--- config.mk ---
export PLATFORM = ihp-sg13g2
export DESIGN_NAME = addr8s_fault_monitor_flat
export DESIGN_NICKNAME = d
export VERILOG_FILES = /design/src/rtl/addr8s_fault_monitor_if.sv /design/src/rtl/addr8s_fault_monitor.sv /design/src/flat_wrapper.sv
export SDC_FILE = /design/constraint.sdc
export NUM_CORES = 1
export LEC_CHECK = 0
export ABC_AREA = 1
export BUFFER_PORTS_ARGS = -buffer_cell sg13g2_buf_2
export CELL_PAD_IN_SITES_DETAIL_PLACEMENT = 0
export CELL_PAD_IN_SITES_GLOBAL_PLACEMENT = 1
export CORE_MARGIN = 18
export CORE_UTILIZATION = 41
export DETAILED_ROUTE_END_ITERATION = 10
export PLACE_DENSITY_LB_ADDON = 0.05
export SLEW_MARGIN = 20
export SYNTH_ARGS = -nofsm -noshare
export SYNTH_HDL_FRONTEND = slang
export SYNTH_SLANG_ARGS = --single-unit
--- constraint.sdc ---
create_clock -name clk -period 1.8 [get_ports clk]
set_clock_uncertainty 0.15 [all_clocks]
set_input_delay 0.18 -clock clk [delete_from_list [all_inputs] [get_ports clk]]
set_output_delay 0.18 -clock clk [all_outputs]
set_load 0.005 [all_outputs]
--- src/rtl/addr8s_fault_monitor_if.sv ---
// Bus between the operand sequencer/campaign controller (master) and the adder fault monitor (slave).
// The first-mismatch capture fields exist only when ADDR8S_MON_FIRST_FAIL_EN is defined.
`default_nettype none

interface addr8s_fault_monitor_if #(
   parameter int CNT_W   = 16,
   parameter int LIMIT_W = 16
);
   logic               start;
   logic               clear;
   logic [LIMIT_W-1:0] run_len;
   logic               in_valid;
   logic               in_ready;
   logic [7:0]         a;
   logic [7:0]         b;
   logic [8:0]         dut_sum;
   logic               res_valid;
   logic               res_mismatch;
   logic [8:0]         res_syndrome;
   logic [CNT_W-1:0]   vec_count;
   logic [CNT_W-1:0]   err_count;
   logic [8:0]         bit_err_mask;
   logic               busy;
   logic               done;
`ifdef ADDR8S_MON_FIRST_FAIL_EN
   logic               ff_valid;
   logic [7:0]         ff_a;
   logic [7:0]         ff_b;
   logic [8:0]         ff_sum;
   logic [CNT_W-1:0]   ff_index;

   modport master (
      output start, clear, run_len, in_valid, a, b, dut_sum,
      input  in_ready, res_valid, res_mismatch, res_syndrome,
      input  vec_count, err_count, bit_err_mask, busy, done,
      input  ff_valid, ff_a, ff_b, ff_sum, ff_index
   );

   modport slave (
      input  start, clear, run_len, in_valid, a, b, dut_sum,
      output in_ready, res_valid, res_mismatch, res_syndrome,
      output vec_count, err_count, bit_err_mask, busy, done,
      output ff_valid, ff_a, ff_b, ff_sum, ff_index
   );
`else
   modport master (
      output start, clear, run_len, in_valid, a, b, dut_sum,
      input  in_ready, res_valid, res_mismatch, res_syndrome,
      input  vec_count, err_count, bit_err_mask, busy, done
   );

   modport slave (
      input  start, clear, run_len, in_valid, a, b, dut_sum,
      output in_ready, res_valid, res_mismatch, res_syndrome,
      output vec_count, err_count, bit_err_mask, busy, done
   );
`endif
endinterface

`default_nettype wire

--- src/rtl/addr8s_fault_monitor.sv ---
// Two-stage checker for the 8-bit signed adder: golden compare plus run statistics.
// Optional first-mismatch capture enabled by defining ADDR8S_MON_FIRST_FAIL_EN.
`default_nettype none

module addr8s_fault_monitor #(
   parameter int CNT_W   = 16,
   parameter int LIMIT_W = 16
) (
   input  wire logic               clk,
   input  wire logic               rst,
   addr8s_fault_monitor_if.slave   mon
);

   localparam logic [1:0] S_IDLE  = 2'd0;
   localparam logic [1:0] S_RUN   = 2'd1;
   localparam logic [1:0] S_DRAIN = 2'd2;
   localparam logic [1:0] S_DONE  = 2'd3;

   logic [1:0]         state_q, state_d;
   logic [LIMIT_W-1:0] run_len_q, run_len_d;
   logic [LIMIT_W-1:0] acc_q, acc_d;

   logic               s1_valid_q;
   logic [7:0]         s1_a_q, s1_b_q;
   logic [8:0]         s1_sum_q;

   logic               res_valid_q;
   logic               res_mismatch_q;
   logic [8:0]         res_syndrome_q;

   logic [CNT_W-1:0]   vec_count_q, vec_count_d;
   logic [CNT_W-1:0]   err_count_q, err_count_d;
   logic [8:0]         mask_q, mask_d;

   logic               w_in_ready;
   logic               w_busy;
   logic               w_done;
   logic               w_xfer;
   logic               w_start_ok;
   logic               w_clear_ok;
   logic               w_last_accept;
   logic [8:0]         w_golden;
   logic [8:0]         w_syn;
   logic               w_mis;

   assign w_xfer        = mon.in_valid & w_in_ready;
   assign w_start_ok    = mon.start & ((state_q == S_IDLE) | (state_q == S_DONE));
   assign w_clear_ok    = mon.clear & ~mon.start & ((state_q == S_IDLE) | (state_q == S_DONE));
   assign w_last_accept = w_xfer & ((acc_q + LIMIT_W'(1)) == run_len_q);

   // Sign-extending to 9 bits makes the golden sum exact for every operand pair.
   assign w_golden = {s1_a_q[7], s1_a_q} + {s1_b_q[7], s1_b_q};
   assign w_syn    = s1_sum_q ^ w_golden;
   assign w_mis    = |w_syn;

   always_ff @(posedge clk) begin
      if (rst) begin
         state_q <= S_IDLE;
      end else begin
         state_q <= state_d;
      end
   end

   always_comb begin
      state_d = state_q;
      case (state_q)
         S_IDLE: begin
            if (mon.start) begin
               state_d = (mon.run_len == '0) ? S_DONE : S_RUN;
            end
         end
         S_RUN: begin
            if (w_last_accept) begin
               state_d = S_DRAIN;
            end
         end
         S_DRAIN: begin
            if (!s1_valid_q && !res_valid_q) begin
               state_d = S_DONE;
            end
         end
         S_DONE: begin
            if (mon.start) begin
               state_d = (mon.run_len == '0) ? S_DONE : S_RUN;
            end else if (mon.clear) begin
               state_d = S_IDLE;
            end
         end
         default: state_d = S_IDLE;
      endcase
   end

   always_comb begin
      w_in_ready = (state_q == S_RUN) && (acc_q < run_len_q);
      w_busy     = (state_q == S_RUN) || (state_q == S_DRAIN);
      w_done     = (state_q == S_DONE);
   end

   always_comb begin
      run_len_d = run_len_q;
      acc_d     = acc_q;
      if (w_start_ok) begin
         run_len_d = mon.run_len;
         acc_d     = '0;
      end else if (w_xfer) begin
         acc_d = acc_q + LIMIT_W'(1);
      end
   end

   always_ff @(posedge clk) begin
      if (rst) begin
         run_len_q <= '0;
         acc_q     <= '0;
      end else begin
         run_len_q <= run_len_d;
         acc_q     <= acc_d;
      end
   end

   always_ff @(posedge clk) begin
      if (rst) begin
         s1_valid_q     <= 1'b0;
         s1_a_q         <= '0;
         s1_b_q         <= '0;
         s1_sum_q       <= '0;
         res_valid_q    <= 1'b0;
         res_mismatch_q <= 1'b0;
         res_syndrome_q <= '0;
      end else begin
         s1_valid_q <= w_xfer;
         if (w_xfer) begin
            s1_a_q   <= mon.a;
            s1_b_q   <= mon.b;
            s1_sum_q <= mon.dut_sum;
         end
         res_valid_q    <= s1_valid_q;
         res_mismatch_q <= s1_valid_q & w_mis;
         res_syndrome_q <= s1_valid_q ? w_syn : 9'd0;
      end
   end

   // Statistics advance on the same edge that launches res_valid for the vector.
   always_comb begin
      vec_count_d = vec_count_q;
      err_count_d = err_count_q;
      mask_d      = mask_q;
      if (w_start_ok || w_clear_ok) begin
         vec_count_d = '0;
         err_count_d = '0;
         mask_d      = '0;
      end else if (s1_valid_q) begin
         if (!(&vec_count_q)) begin
            vec_count_d = vec_count_q + CNT_W'(1);
         end
         if (w_mis && !(&err_count_q)) begin
            err_count_d = err_count_q + CNT_W'(1);
         end
         mask_d = mask_q | w_syn;
      end
   end

   always_ff @(posedge clk) begin
      if (rst) begin
         vec_count_q <= '0;
         err_count_q <= '0;
         mask_q      <= '0;
      end else begin
         vec_count_q <= vec_count_d;
         err_count_q <= err_count_d;
         mask_q      <= mask_d;
      end
   end

`ifdef ADDR8S_MON_FIRST_FAIL_EN
   logic               ff_valid_q, ff_valid_d;
   logic [7:0]         ff_a_q, ff_a_d;
   logic [7:0]         ff_b_q, ff_b_d;
   logic [8:0]         ff_sum_q, ff_sum_d;
   logic [CNT_W-1:0]   ff_index_q, ff_index_d;

   always_comb begin
      ff_valid_d = ff_valid_q;
      ff_a_d     = ff_a_q;
      ff_b_d     = ff_b_q;
      ff_sum_d   = ff_sum_q;
      ff_index_d = ff_index_q;
      if (mon.start || w_clear_ok) begin
         ff_valid_d = 1'b0;
         ff_a_d     = '0;
         ff_b_d     = '0;
         ff_sum_d   = '0;
         ff_index_d = '0;
      end else if (s1_valid_q && w_mis && !ff_valid_q) begin
         ff_valid_d = 1'b1;
         ff_a_d     = s1_a_q;
         ff_b_d     = s1_b_q;
         ff_sum_d   = s1_sum_q;
         ff_index_d = vec_count_q;
      end
   end

   always_ff @(posedge clk) begin
      if (rst) begin
         ff_valid_q <= 1'b0;
         ff_a_q     <= '0;
         ff_b_q     <= '0;
         ff_sum_q   <= '0;
         ff_index_q <= '0;
      end else begin
         ff_valid_q <= ff_valid_d;
         ff_a_q     <= ff_a_d;
         ff_b_q     <= ff_b_d;
         ff_sum_q   <= ff_sum_d;
         ff_index_q <= ff_index_d;
      end
   end

   assign mon.ff_valid = ff_valid_q;
   assign mon.ff_a     = ff_a_q;
   assign mon.ff_b     = ff_b_q;
   assign mon.ff_sum   = ff_sum_q;
   assign mon.ff_index = ff_index_q;
`else
`endif

   assign mon.in_ready     = w_in_ready;
   assign mon.res_valid    = res_valid_q;
   assign mon.res_mismatch = res_mismatch_q;
   assign mon.res_syndrome = res_syndrome_q;
   assign mon.vec_count    = vec_count_q;
   assign mon.err_count    = err_count_q;
   assign mon.bit_err_mask = mask_q;
   assign mon.busy         = w_busy;
   assign mon.done         = w_done;

endmodule

`default_nettype wire

--- src/flat_wrapper.sv ---
// flat-port wrapper written by rule: the top's interface ports become plain ports
module addr8s_fault_monitor_flat 
#(
   parameter int CNT_W   = 16,
   parameter int LIMIT_W = 16
)
  (clk, rst, mon_start, mon_clear, mon_run_len, mon_in_valid, mon_a, mon_b, mon_dut_sum, mon_in_ready, mon_res_valid, mon_res_mismatch, mon_res_syndrome, mon_vec_count, mon_err_count, mon_bit_err_mask, mon_busy, mon_done);
  addr8s_fault_monitor_if #(.CNT_W(CNT_W), .LIMIT_W(LIMIT_W)) mon_i ();
  input  wire logic clk;
  input  wire logic rst;
  input wire logic [$bits(mon_i.start)-1:0] mon_start;
  input wire logic [$bits(mon_i.clear)-1:0] mon_clear;
  input wire logic [$bits(mon_i.run_len)-1:0] mon_run_len;
  input wire logic [$bits(mon_i.in_valid)-1:0] mon_in_valid;
  input wire logic [$bits(mon_i.a)-1:0] mon_a;
  input wire logic [$bits(mon_i.b)-1:0] mon_b;
  input wire logic [$bits(mon_i.dut_sum)-1:0] mon_dut_sum;
  output wire logic [$bits(mon_i.in_ready)-1:0] mon_in_ready;
  output wire logic [$bits(mon_i.res_valid)-1:0] mon_res_valid;
  output wire logic [$bits(mon_i.res_mismatch)-1:0] mon_res_mismatch;
  output wire logic [$bits(mon_i.res_syndrome)-1:0] mon_res_syndrome;
  output wire logic [$bits(mon_i.vec_count)-1:0] mon_vec_count;
  output wire logic [$bits(mon_i.err_count)-1:0] mon_err_count;
  output wire logic [$bits(mon_i.bit_err_mask)-1:0] mon_bit_err_mask;
  output wire logic [$bits(mon_i.busy)-1:0] mon_busy;
  output wire logic [$bits(mon_i.done)-1:0] mon_done;
  assign mon_i.start = mon_start;
  assign mon_i.clear = mon_clear;
  assign mon_i.run_len = mon_run_len;
  assign mon_i.in_valid = mon_in_valid;
  assign mon_i.a = mon_a;
  assign mon_i.b = mon_b;
  assign mon_i.dut_sum = mon_dut_sum;
  assign mon_in_ready = mon_i.in_ready;
  assign mon_res_valid = mon_i.res_valid;
  assign mon_res_mismatch = mon_i.res_mismatch;
  assign mon_res_syndrome = mon_i.res_syndrome;
  assign mon_vec_count = mon_i.vec_count;
  assign mon_err_count = mon_i.err_count;
  assign mon_bit_err_mask = mon_i.bit_err_mask;
  assign mon_busy = mon_i.busy;
  assign mon_done = mon_i.done;
  addr8s_fault_monitor #(.CNT_W(CNT_W), .LIMIT_W(LIMIT_W)) u_core (.clk(clk), .rst(rst), .mon(mon_i));
endmodule
# Word-level counts from Yosys, hierarchy flattened

Cells that the tools add are included.
W data, S select, Z words.

Register bits: 112
Bits of input ports: 46
Output and inout bits: 55
Logic and storage cells: 64

Add/subtract/negate cells: 4
Magnitude comparators: 1
Equality and inequality tests: 8
Muxes and demuxes: 7
Bitwise logic cells: 12
Reduce and logical (&&, ||, !) cells: 19

Operator list:

| operator                | count |
|---|---|
| $add A16 B1 Y16 const B | 3 |
| $reduce_and A16 Y1      | 2 |
| $eq A16 B16 Y1          | 1 |
| $logic_not A16 Y1       | 1 |
| $lt A16 B16 Y1          | 1 |
| $mux W2                 | 6 |
| $add A8 B8 Y9           | 1 |
| $or A9 B9 Y9            | 1 |
| $reduce_or A9 Y1        | 1 |
| $xor A9 B9 Y9           | 1 |
| $pmux W2 S4             | 1 |
| $and A1 B1 Y1           | 6 |
| $reduce_or A2 Y1        | 3 |
| $eq A2 B2 Y1 const B    | 2 |
| $ne A2 B1 Y1 const B    | 2 |
| $reduce_and A2 Y1       | 2 |
| $reduce_and A4 Y1       | 1 |
| $logic_and A1 B1 Y1     | 3 |
| $logic_not A1 Y1        | 3 |
| $ne A3 B3 Y1 const B    | 1 |
| $not A1 Y1              | 3 |
| $eq A2 B1 Y1 const B    | 1 |
| $logic_not A2 Y1        | 1 |
| $logic_or A1 B1 Y1      | 2 |
| other kinds (2)         | 2 |

# Depth between registers and ports, before layout

Gate-level depths: netlist of run 1.

Depth in word-level cells: 6
Gate-level depth with buffers: 23
Mapped depth without buffers: 22

# Least setup slack after synthesis of run 1

OpenSTA, ideal clock, no wires.

Path type: register to register
Start point: register u_core.err_count_q[0], in the netlist u_core.mon.err_count[0]
End point: register u_core.err_count_q[11], in the netlist u_core.mon.err_count[11]
Setup time: 0.117 ns
Arrival: 1.662 ns
Data required time: 1.533 ns
Path slack: -0.129 ns
Cell stages (with the launch flop): 23
Path buffers: 1
Period minus slack after synthesis: 1.929 ns
Path through: dfrbpq_1 > nand2_2 > nor2_2 > and2_2 > nand2_2 > nor2_2 > inv_1 > nor2_2 > inv_1 > nor2_2 > and2_2 > nand2_2 > nor2_2 > nand2_2 > nor2_2 > nand2_2 > nor2_2 > nand2_2 > nand3_1 > inv_4 > buf_16 > nor2_2 > nor2_2

Word-level cells in the longest chain between the ends: 4
Elaborated cells between the ends (all ways): 5
Those cells by class: 1 x add/sub; 4 x reduce/logical

RTL lines:

| item                                                                    | RTL line                    | text |
|---|---|---|
| from (decl)                                                             | addr8s_fault_monitor.sv:32  | `logic [CNT_W-1:0] err_count_q, err_count_d;` |
| from (signal assigned)                                                  | addr8s_fault_monitor.sv:169 | `err_count_q <= err_count_d;` |
| parallel branches: the longest is 4 deep, another holds $add A16 B1 Y16 | --                          |  |

Parallel ways; which one is timed is not known.
A chain may end at the register's enable or synchronous reset.

# Worst setup path after layout of run 1

Start point: register u_core.vec_count_q[0], in the netlist u_core.mon.vec_count[0]
End point: register u_core.vec_count_q[6], in the netlist u_core.mon.vec_count[6]

Word-level cells in the longest chain between the ends: 3
Elaborated cells between the ends (all ways): 4
Those cells by class: 1 x add/sub; 1 x bitwise; 2 x reduce/logical

RTL lines:

| item                                                                    | RTL line                    | text |
|---|---|---|
| from (decl)                                                             | addr8s_fault_monitor.sv:31  | `logic [CNT_W-1:0] vec_count_q, vec_count_d;` |
| from (signal assigned)                                                  | addr8s_fault_monitor.sv:168 | `vec_count_q <= vec_count_d;` |
| parallel branches: the longest is 3 deep, another holds $add A16 B1 Y16 | --                          |  |

Parallel ways; which one is timed is not known.

==> results.py, run 1 <==
metrics = {
    "die": {
        "vertical_die_dimension_um": 199.4,
        "floorplan.initialDensity": 0.4237,
        "dieArea_mm2": 0.03975,
        "core-area_mm2": 0.02583,
        "well_tap_count": 0,
        "row_count": 42,
        "io_pins": 101,
        "floorplan.die.width_um": 199.4,
    },
    "clock_tree": {
        "cell_at_the_root_of_the_clock_tree": "sg13g2_buf_8",
        "cts_max_level": 4,
        "tritoncts": "built",
        "clk_latency_ns": 0.30,
        "clockBufferDepth": 2,
        "cts.sink_count": 112,
        "cts.reportedPaths.clkPinSlew_ns": 0.03,
        "cts_bufs_inserted": 17,
    },
    "timing": {
        "setup_repair_after_global_routing_missed_its_margin": "true",
        "post-route-min-period_ns": 2.005,
        "timing.final.hold_violations": 0,
        "layout_worst_path_cycle_share": 1.114,
        "drv_fanout": 1,
        "worst-slew-pin-transition_ns": 0.2531,
        "clock.fmax_ghz": 0.4987,
        "maxSlewViolCount": 0,
        "report.final.setup_viol": 74,
        "slew-limit-headroom": 0.8990,
        "postLayoutSetupSlackWorst_ns": -0.2051,
    },
    "synthesis": {
        "sequential_cell_area_fraction_in_the_yosys_report": 0.5013,
        "synth_largest_type_area_fraction": 0.5013,
        "synth.largest_area_cell": "sg13g2_dfrbpq_1",
        "synth-warning-count": 1,
        "synth_most_common_cell": "sg13g2_dfrbpq_1",
        "post_synth_inst_count": 729,
        "synth_area_mm2": 0.01094,
        "synth-seq-cells": 112,
        "ys_types": 31,
        "dominantRegCellSynth": "sg13g2_dfrbpq_1",
        "most_common_library_cells_after_synthesis": "sg13g2_dfrbpq_1 (112), sg13g2_inv_1 (99), sg13g2_a21oi_1 (78)",
        "yosys-top-cells-area": "sg13g2_dfrbpq_1 (50%), sg13g2_a21oi_1 (6.5%), sg13g2_o21ai_1 (5.6%), sg13g2_xnor2_1 (5.4%), sg13g2_inv_1 (4.9%)",
        "synth.avg_cell_area_um2": 15.01,
    },
    "power_and_ir_drop": {
        "power_frac_comb": 0.205,
        "cell_internal_pwr_w": 0.005817,
        "irDropWorstVdd_uv": 7333,
        "finalPower_w": 0.007343,
        "seqPwrFrac": 0.506,
        "power.density_cell_area_mw_per_mm2": 430.8,
        "clock_power_share": 0.289,
        "p_sw_frac": 0.2077,
        "total_switching_power_w": 0.001525,
        "power_leakage_nw": 672.9,
    },
    "route": {
        "detailroute.wirelength.metal3_um": 9763,
        "finalWirelength_um": 23900,
        "wire_length_on_metal2_um": 13560,
        "drtAntennaViolNets": 0,
        "metal4_length_um": 568,
        "detailroute.via_count": 5918,
        "vias_per_cell": 4.879,
        "route.detailed.wl_per_inst_um": 19.71,
        "initial_drt_markers": 216,
        "post-route-drc-count": 0,
        "detailedRoute.firstPassIterationCount": 4,
    },
    "global_routing": {
        "globalRouteTotalUtil": 0.07972,
        "antenna_found_initial": 0,
        "largest_net_degree_at_the_start_of_global_routing": 17,
        "gr-total-overflow": 0,
        "first_global_vias": 6166,
        "grt_pass1_wl_um": 37310,
    },
    "worst_setup_path": {
        "r2r_setup_slack_ns": -0.21,
        "crit_type": "flop to flop",
        "critical_path.max_fanout": 3,
        "timing.critical_path.to_type": "flop",
        "critPathArrivalTime_ns": 2.03,
        "cp_data_required_time_ns": 1.83,
        "nature_of_the_critical_path_startpoint": "flop",
    },
    "run": {
        "drv_cap": 0,
    },
    "outcome": {
        "failed_checks": "max-fanout violations, negative setup slack",
        "outcome": "complete, but fails checks",
    },
    "layout": {
        "area_growth_syn_to_layout_pct": 55.75,
        "layout.filler_cells": 1310,
        "finish.net_count": 1249,
        "final_layout_size_suffix_gt1_frac": 0.2786,
        "postLayoutCoreUtil": 0.6599,
        "antenna_cells": 0,
    },
    "place": {
        "dp.final_hpwl_um": 17490,
        "io_buffer_count": 100,
        "place_congestion": 0.5202,
    },
    "worst_hold_path": {
        "class_of_the_worst_hold_path": "input port to flop",
    },
}
## flip-flops by register name (all words and copies together), names as in the netlist
name                     flops
u_core.mon.res_valid         1
u_core.mon.vec_count        16
u_core.acc_q                16
u_core.s1_sum_q              9
u_core.s1_b_q                8
u_core.mon.res_syndrome      9
u_core.mon.err_count        16
u_core.s1_valid_q            1
u_core.mon.res_mismatch      1
u_core.state_q               2
u_core.mon.bit_err_mask      9
u_core.s1_a_q                8
u_core.run_len_q            16
## layout by cell type, fill, tap and decap left out, drive strengths merged
master	n
a221oi	1
a21oi	80
nand2b	6
o21ai	67
xnor2	41
a21o	1
nor2	99
nor2b	16
a22oi	8
nand3	32
and2	6
nand4	1
tiehi	112
xor2	9
nor4	4
dfrbpq	112
buf	356
dlygate4sd3	43
nor3	26
nand2	91
inv	102
## metal layers
layer | GRT usage | up-vias | part of all wire
Metal5 | 0 | - | 0.00029
Metal4 | 0.001004 | 2 | 0.024
Metal3 | 0.1228 | 104 | 0.41
Metal2 | 0.2039 | 2530 | 0.57
Metal1 | - | 3282 | -
## final cells by class
| cell class | instances | area (um^2) | share of cell area |
|---|---|---|---|
| Tie cell | 112 | 812.9 | 0.04768 |
| Timing Repair Buffer | 370 | 4242 | 0.2489 |
| Sequential cell | 112 | 5505 | 0.3229 |
| Multi-Input combinational cell | 488 | 5031 | 0.2952 |
| Inverter | 102 | 618.7 | 0.03630 |
| Clock buffer | 29 | 836.4 | 0.04907 |
## stage by stage
stage	area, um^2	hold slack (ns)	TNS [ns]	worst slack [ns]	cells
final	17050	0.04337	-8.272	-0.2051	1213
after floorplan	11770	0.1144	-0.9333	-0.08817	840
after detailed placement	13680	0.1273	-4.547	-0.1852	1067
after global placement	13680	0.1234	-3.724	-0.1445	1067
after CTS	16090	0.008177	-3.839	-0.1399	1195
after global routing	17050	0.05357	-20.23	-0.3902	1213
## power groups by stage
stage	clock network [W]	registers [W]	logic [W]
after CTS	0.00218	0.00371	0.00124
after detailed placement	0	0.00374	0.00106
after floorplan	0	0.00373	0.000658
after global placement	0	0.00374	0.00105
after global routing	0.00228	0.00373	0.00166
final	0.00212	0.00371	0.00151
## final timing paths
kind / from / to / depth (start not counted)
setup / recovery: u_core.mon.vec_count[0]$_SDFFE_PP0P_ / u_core.mon.vec_count[6]$_SDFFE_PP0P_ / 20
hold reg to reg: u_core.mon.bit_err_mask[3]$_SDFFE_PP0P_ / u_core.mon.bit_err_mask[3]$_SDFFE_PP0P_ / 2
hold / removal: mon_clear / u_core.mon.bit_err_mask[8]$_SDFFE_PP0P_ / 4
setup reg to reg: u_core.mon.vec_count[0]$_SDFFE_PP0P_ / u_core.mon.vec_count[6]$_SDFFE_PP0P_ / 20
## timing repair
action | 4_1_cts | 5_1_grt
hold buffers | 43 | 0
endpoints found under the hold margin | 46 | 0
pin swaps | 43 | 70
cloned | 0 | 0
setup buffers | 59 | 33
resized for setup | 80 | 100
endpoints found under the setup margin | 50 | 86
## critical path, stage by stage, from the launching register on
cell and delay (ns):
sg13g2_dfrbpq_2 0.19, sg13g2_nand2_2 0.05, sg13g2_nor2b_2 0.06, sg13g2_nand2_2 0.06
sg13g2_nor2b_2 0.06, sg13g2_nand3_1 0.10, sg13g2_nor2b_1 0.12, sg13g2_nand3_1 0.13
sg13g2_nor2b_1 0.11, sg13g2_nand2_1 0.08, sg13g2_nor2b_1 0.08, sg13g2_inv_2 0.05
sg13g2_nor2_2 0.07, sg13g2_inv_2 0.04, sg13g2_o21ai_1 0.12, sg13g2_nand2_2 0.11
sg13g2_buf_2 0.11, sg13g2_nand2_2 0.04, sg13g2_nor2b_2 0.05, sg13g2_nor2_2 0.06
sg13g2_nor3_2 0.03
## kinds of logic after synthesis
family	share of synthesized area
AND/OR/NAND/NOR	0.2218
XOR/XNOR	0.06631
other	0.0006631
buffers and inverters	0.07659
flip-flops	0.5013
AO/OA/AOI/OAI	0.1333
Note: power is estimated with default switching activity, not from simulation.
==> run 2: changes to the inputs <==
==> constraint.sdc (replaced) <==
create_clock -name clk -period 1.8 [get_ports clk]
set_clock_uncertainty 0.15 [all_clocks]
set_input_delay 0.09 -clock clk [delete_from_list [all_inputs] [get_ports clk]]
set_output_delay 0.09 -clock clk [all_outputs]
set_load 0.005 [all_outputs]
==> results.py, run 2 (synthesis results as in run 1) <==
metrics = {
    "worst_hold_path": {
        "hold_path_depth": 6,
        "class_of_the_worst_hold_path": "input port to flop",
        "min_to": "u_core.s1_b_q[5]$_SDFFE_PP0P_",
        "hold_path.startpoint": "mon_in_valid",
    },
    "die": {
        "floorplan.die.width_um": 199.4,
        "row_count": 42,
        "vertical_die_dimension_um": 199.4,
        "io_pins": 101,
        "dieArea_mm2": 0.03975,
        "floorplan.initialDensity": 0.4237,
        "core-area_mm2": 0.02583,
        "well_tap_count": 0,
    },
    "route": {
        "metal4_length_um": 470,
        "vias_per_cell": 4.879,
        "detailedRoute.firstPassIterationCount": 4,
        "post-route-drc-count": 0,
        "detailroute.via_count": 5884,
        "initial_drt_markers": 223,
        "detailroute.wirelength.metal3_um": 9745,
        "route.detailed.wl_per_inst_um": 19.54,
        "maxUsedRoutingLayer": "Metal5",
        "finalWirelength_um": 23570,
        "drtAntennaViolNets": 0,
        "wire_length_on_metal2_um": 13340,
    },
    "worst_setup_path": {
        "cp_data_required_time_ns": 1.83,
        "crit_slowest_cell": "sg13g2_dfrbpq_2",
        "timing.critical_path.slowest_cell_delay_ns": 0.19,
        "nature_of_the_critical_path_startpoint": "flop",
        "critical_path.max_fanout": 3,
        "worstReg2RegStart": "u_core.mon.vec_count[0]$_SDFFE_PP0P_",
        "timing.reg2reg.worst_path_depth": 20,
        "critPathArrivalTime_ns": 2.03,
        "crit_type": "flop to flop",
        "r2r_setup_slack_ns": -0.21,
        "reg2reg_to": "u_core.mon.vec_count[6]$_SDFFE_PP0P_",
        "timing.critical_path.cells": "nand2_2, nor2b_2, nand2_2, nor2b_2, nand3_1, nor2b_1, nand3_1, nor2b_1, nand2_1, nor2b_1, inv_2, nor2_2, inv_2, o21ai_1, nand2_2, buf_2, nand2_2, nor2b_2, nor2_2, nor3_2",
        "timing.critical_path.to_type": "flop",
        "cell_occurring_most_often_along_the_worst_timing_path": "sg13g2_nand2_2",
    },
    "layout": {
        "layout.filler_cells": 1353,
        "fin_cells": 1206,
        "final_layout_size_suffix_gt1_frac": 0.2703,
        "antenna_cells": 0,
        "most-common-layout-cells": "sg13g2_buf_1 (190), sg13g2_tiehi (112), sg13g2_buf_2 (111)",
        "finish.net_count": 1242,
        "area_growth_syn_to_layout_pct": 51.51,
        "final_std_cell_area_no_fill_mm2": 0.01658,
        "final_common_cell": "sg13g2_buf_1",
    },
    "timing": {
        "setup_repair_after_global_routing_missed_its_margin": "true",
        "layout_worst_path_cycle_share": 1.114,
        "maxSlewViolCount": 0,
        "worst-slew-pin-transition_ns": 0.2531,
        "timing.final.hold_violations": 0,
        "report.final.setup_viol": 68,
        "post-route-min-period_ns": 2.005,
        "slew-limit-headroom": 0.8990,
        "clock.fmax_ghz": 0.4987,
        "postLayoutSetupSlackWorst_ns": -0.2051,
        "drv_fanout": 1,
        "min_hold_slack_ns": 0.06998,
    },
    "power_and_ir_drop": {
        "power.density_cell_area_mw_per_mm2": 434.2,
        "irDropWorstVdd_uv": 6583,
        "finalPower_w": 0.007199,
        "power_leakage_nw": 688.5,
    },
    "outcome": {
        "failed_checks": "max-fanout violations, negative setup slack",
        "outcome": "complete, but fails checks",
    },
    "global_routing": {
        "first_global_vias": 6185,
        "globalRouteTotalUtil": 0.07974,
        "grt_pass1_wl_um": 37350,
        "gr-total-overflow": 0,
        "antenna_found_initial": 0,
        "largest_net_degree_at_the_start_of_global_routing": 17,
    },
    "clock_tree": {
        "cts.sink_count": 112,
        "clockBufferDepth": 2,
        "cts.reportedPaths.clkPinSlew_ns": 0.03,
        "cts_bufs_inserted": 17,
        "cell_at_the_root_of_the_clock_tree": "sg13g2_buf_8",
        "clk_latency_ns": 0.30,
        "cts_max_level": 4,
        "tritoncts": "built",
    },
    "run": {
        "drv_cap": 0,
    },
    "place": {
        "io_buffer_count": 100,
        "place.detailed.instances": 1067,
        "placed_cell_area_mm2": 0.01368,
        "dp_worst_setup_slack_ns": -0.1852,
        "place_congestion": 0.5202,
        "dp.final_hpwl_um": 17490,
    },
}
-- run 2: worst max path at each step --
stage	cells past startpoint	startpoint	end	slack, ns
after floorplan	22	u_core.mon.err_count[0]$_SDFFE_PP0P_	u_core.mon.err_count[11]$_SDFFE_PP0P_	-0.09
after global placement	20	u_core.s1_b_q[0]$_SDFFE_PP0P_	u_core.mon.err_count[7]$_SDFFE_PP0P_	-0.14
after detailed placement	20	u_core.s1_a_q[1]$_SDFFE_PP0P_	u_core.mon.err_count[7]$_SDFFE_PP0P_	-0.19
after CTS	20	u_core.mon.vec_count[0]$_SDFFE_PP0P_	u_core.mon.vec_count[6]$_SDFFE_PP0P_	-0.14
after global routing	20	u_core.mon.vec_count[0]$_SDFFE_PP0P_	u_core.mon.vec_count[6]$_SDFFE_PP0P_	-0.39
final	20	u_core.mon.vec_count[0]$_SDFFE_PP0P_	u_core.mon.vec_count[6]$_SDFFE_PP0P_	-0.21
-- run 2: what timing repair did --
action | 4_1_cts | 5_1_grt
hold buffers | 45 | 0
setup endpoints to repair | 49 | 86
pin swaps | 43 | 61
gates resized for setup | 80 | 68
setup buffers | 60 | 24
hold endpoints to repair | 52 | 0
-- run 2: metrics by stage --
step / TNS (ns) / utilization
after floorplan: -0.9333 / -
after global placement: -3.724 / 0.5296
after detailed placement: -4.547 / 0.5296
after CTS: -3.862 / 0.6242
after global routing: -18.42 / 0.6419
final: -6.219 / 0.6419
-- run 2: final cells by class --
type                       instances  area, um^2  area share
sequential                       112        5505      0.3320
multi-input combinational        488        4990      0.3009
timing repair buffer             363        3843      0.2318
clock buffer                      29       836.4     0.05044
tie                              112       812.9     0.04902
inverter                         102       595.1     0.03589
-- run 2: metal layers --
layer	global-route usage	vias up
Metal3	0.1229	107
Metal5	0	-
Metal2	0.2039	2509
Metal4	0.001004	2
Metal1	-	3266
-- run 2: power by group --
group	internal, W	switching [W]	total [W]
Clock	0.00141	0.000719	0.00213
Combinational	0.000667	0.000694	0.00136
Sequential	0.00363	0.0000822	0.00371
Total	0.00570	0.00150	0.00720
-- run 2: worst max-delay path: cells and delay by family, from the launching register on --
kind,cells,cell delay [ns]
simple gates,16,1.21
buf+inv,3,0.20
flops,1,0.19
compound gates,1,0.12
==> run 3: changes to the inputs <==
--- a/config.mk
+++ b/config.mk
@@ -12,6 +12,7 @@
 export CORE_MARGIN = 18
 export CORE_UTILIZATION = 41
 export DETAILED_ROUTE_END_ITERATION = 10
+export MAX_ROUTING_LAYER = Metal4
 export PLACE_DENSITY_LB_ADDON = 0.05
 export SLEW_MARGIN = 20
 export SYNTH_ARGS = -nofsm -noshare
==> results.py, run 3 (synthesis results as in run 1) <==
metrics = {
    "global_routing": {
        "globalRouteTotalUtil": 0.1105,
        "gr-total-overflow": 0,
        "antenna_found_initial": 0,
        "largest_net_degree_at_the_start_of_global_routing": 17,
        "first_global_vias": 6226,
        "grt_pass1_wl_um": 37470,
    },
    "route": {
        "drtAntennaViolNets": 0,
        "metal4_length_um": 359,
        "vias_per_cell": 4.883,
        "initial_drt_markers": 223,
        "detailroute.wirelength.metal3_um": 9771,
        "finalWirelength_um": 23510,
        "detailedRoute.firstPassIterationCount": 6,
        "wire_length_on_metal2_um": 13380,
        "detailroute.via_count": 5889,
        "post-route-drc-count": 0,
        "route.detailed.wl_per_inst_um": 19.50,
    },
    "die": {
        "vertical_die_dimension_um": 199.4,
        "well_tap_count": 0,
        "floorplan.initialDensity": 0.4237,
        "core-area_mm2": 0.02583,
        "row_count": 42,
        "io_pins": 101,
        "floorplan.die.width_um": 199.4,
        "dieArea_mm2": 0.03975,
    },
    "worst_setup_path": {
        "launching_element_of_the_worst_setup_path": "u_core.mon.vec_count[1]$_SDFFE_PP0P_",
        "crit_type": "flop to flop",
        "r2r_setup_slack_ns": -0.21,
        "critPathArrivalTime_ns": 2.03,
        "timing.critical_path.slowest_cell_delay_ns": 0.19,
        "cp_data_required_time_ns": 1.83,
        "crit_path_end": "u_core.mon.vec_count[6]$_SDFFE_PP0P_",
        "critical_path.max_fanout": 3,
        "reg2reg_to": "u_core.mon.vec_count[6]$_SDFFE_PP0P_",
        "cell_occurring_most_often_along_the_worst_timing_path": "sg13g2_nand2_2",
        "worstReg2RegStart": "u_core.mon.vec_count[1]$_SDFFE_PP0P_",
        "timing.critical_path.to_type": "flop",
        "nature_of_the_critical_path_startpoint": "flop",
        "timing.critical_path.cells": "nand2_2, nor2b_2, nand2_2, nor2b_2, nand3_1, nor2b_1, nand3_1, nor2b_1, nand2_1, nor2b_1, inv_2, nor2_2, inv_2, o21ai_1, nand2_2, buf_2, nand2_2, nor2b_2, nor2_2, nor3_2",
        "crit_slowest_cell": "sg13g2_dfrbpq_2",
        "timing.reg2reg.worst_path_depth": 20,
    },
    "clock_tree": {
        "cts_max_level": 4,
        "cell_at_the_root_of_the_clock_tree": "sg13g2_buf_8",
        "cts_bufs_inserted": 17,
        "clockBufferDepth": 2,
        "cts.sink_count": 112,
        "tritoncts": "built",
        "cts.reportedPaths.clkPinSlew_ns": 0.03,
        "clk_latency_ns": 0.30,
    },
    "layout": {
        "finish.net_count": 1242,
        "sequential_cell_area_mm2": 0.005505,
        "final_layout_size_suffix_gt1_frac": 0.2678,
        "antenna_cells": 0,
        "postLayoutCoreUtil": 0.6415,
        "most-common-layout-cells": "sg13g2_buf_1 (191), sg13g2_tiehi (112), sg13g2_buf_2 (110)",
        "multi_input_comb_area_mm2": 0.004982,
        "layout.filler_cells": 1354,
        "area_growth_syn_to_layout_pct": 51.43,
        "final_common_cell": "sg13g2_buf_1",
    },
    "worst_hold_path": {
        "class_of_the_worst_hold_path": "input port to flop",
        "hold_path_depth": 6,
    },
    "timing": {
        "timing.setup.tns_ns": -6.660,
        "drv_fanout": 1,
        "layout_worst_path_cycle_share": 1.116,
        "clock.fmax_ghz": 0.4980,
        "setup_repair_after_global_routing_missed_its_margin": "true",
        "report.final.setup_viol": 70,
        "worst-slew-pin-transition_ns": 0.2546,
        "slew-limit-headroom": 0.8985,
        "post-route-min-period_ns": 2.008,
        "postLayoutSetupSlackWorst_ns": -0.2080,
        "timing.final.hold_violations": 0,
        "maxSlewViolCount": 0,
    },
    "power_and_ir_drop": {
        "power.density_cell_area_mw_per_mm2": 433.6,
        "irDropWorstVdd_uv": 6610,
        "power_leakage_nw": 688.6,
    },
    "place": {
        "place_congestion": 0.6465,
        "io_buffer_count": 100,
        "dp_worst_setup_slack_ns": -0.1852,
        "dp.final_hpwl_um": 17490,
    },
    "run": {
        "drv_cap": 0,
    },
    "outcome": {
        "failed_checks": "max-fanout violations, negative setup slack",
        "outcome": "complete, but fails checks",
    },
}
run 3: critical path: cells and delay by family (launching register included):
| family | cells | cell delay [ns] |
|---|---|---|
| buffers and inverters | 3 | 0.20 |
| and+or+nand+nor | 16 | 1.23 |
| AOI/OAI and AO/OA | 1 | 0.12 |
| DFF | 1 | 0.19 |
run 3: what timing repair did:
action	4_1_cts	5_1_grt
gates resized for setup	80	66
hold endpoints to repair	52	0
setup endpoints to repair	49	86
setup buffers	60	24
hold buffers	45	0
pin swaps	43	59
gates cloned	0	0
run 3: report_power, final:
group,switching [W],internal (W)
Combinational,0.000691,0.000664
Sequential,0.0000825,0.00363
Clock,0.000713,0.00141
Total,0.00149,0.00570
run 3: how the worst min path moves through the flow:
| stage | from | to | slack (ns) |
|---|---|---|---|
| 3_3_place_gp | u_core.acc_q[10]$_SDFFE_PP0P_ | u_core.acc_q[10]$_SDFFE_PP0P_ | 0.12 |
| 2_1_floorplan | mon_run_len[0] | u_core.run_len_q[0]$_SDFFE_PP0P_ | 0.04 |
| 6_report | mon_in_valid | u_core.s1_b_q[5]$_SDFFE_PP0P_ | 0.07 |
| 5_1_grt | mon_in_valid | u_core.s1_b_q[5]$_SDFFE_PP0P_ | 0.07 |
| 3_5_place_dp | mon_run_len[0] | u_core.run_len_q[0]$_SDFFE_PP0P_ | 0.13 |
| 4_1_cts | mon_in_valid | u_core.s1_b_q[5]$_SDFFE_PP0P_ | 0.01 |
run 3: area by class of cell:
type	count	area share
clock buffer	29	0.05047
tie	112	0.04905
sequential	112	0.3322
multi-input combinational	488	0.3006
timing repair buffer	363	0.2318
inverter	102	0.03591
run 3: stage by stage:
step           total power, W  instances  cell area [um^2]  hold WS [ns]
2_1_floorplan        0.004385        840             11770       0.03951
3_3_place_gp         0.004787       1067             13680        0.1234
3_5_place_dp         0.004803       1067             13680        0.1269
4_1_cts              0.007134       1198             16130       0.01406
5_1_grt              0.007506       1206             16570       0.06868
6_report             0.007187       1206             16570       0.06985
run 3: metal layers:
| metal | share of wire | GRT usage |
|---|---|---|
| Metal3 | 0.42 | 0.1221 |
| Metal5 | 0 | - |
| Metal2 | 0.57 | 0.2052 |
| Metal4 | 0.015 | 0.001004 |
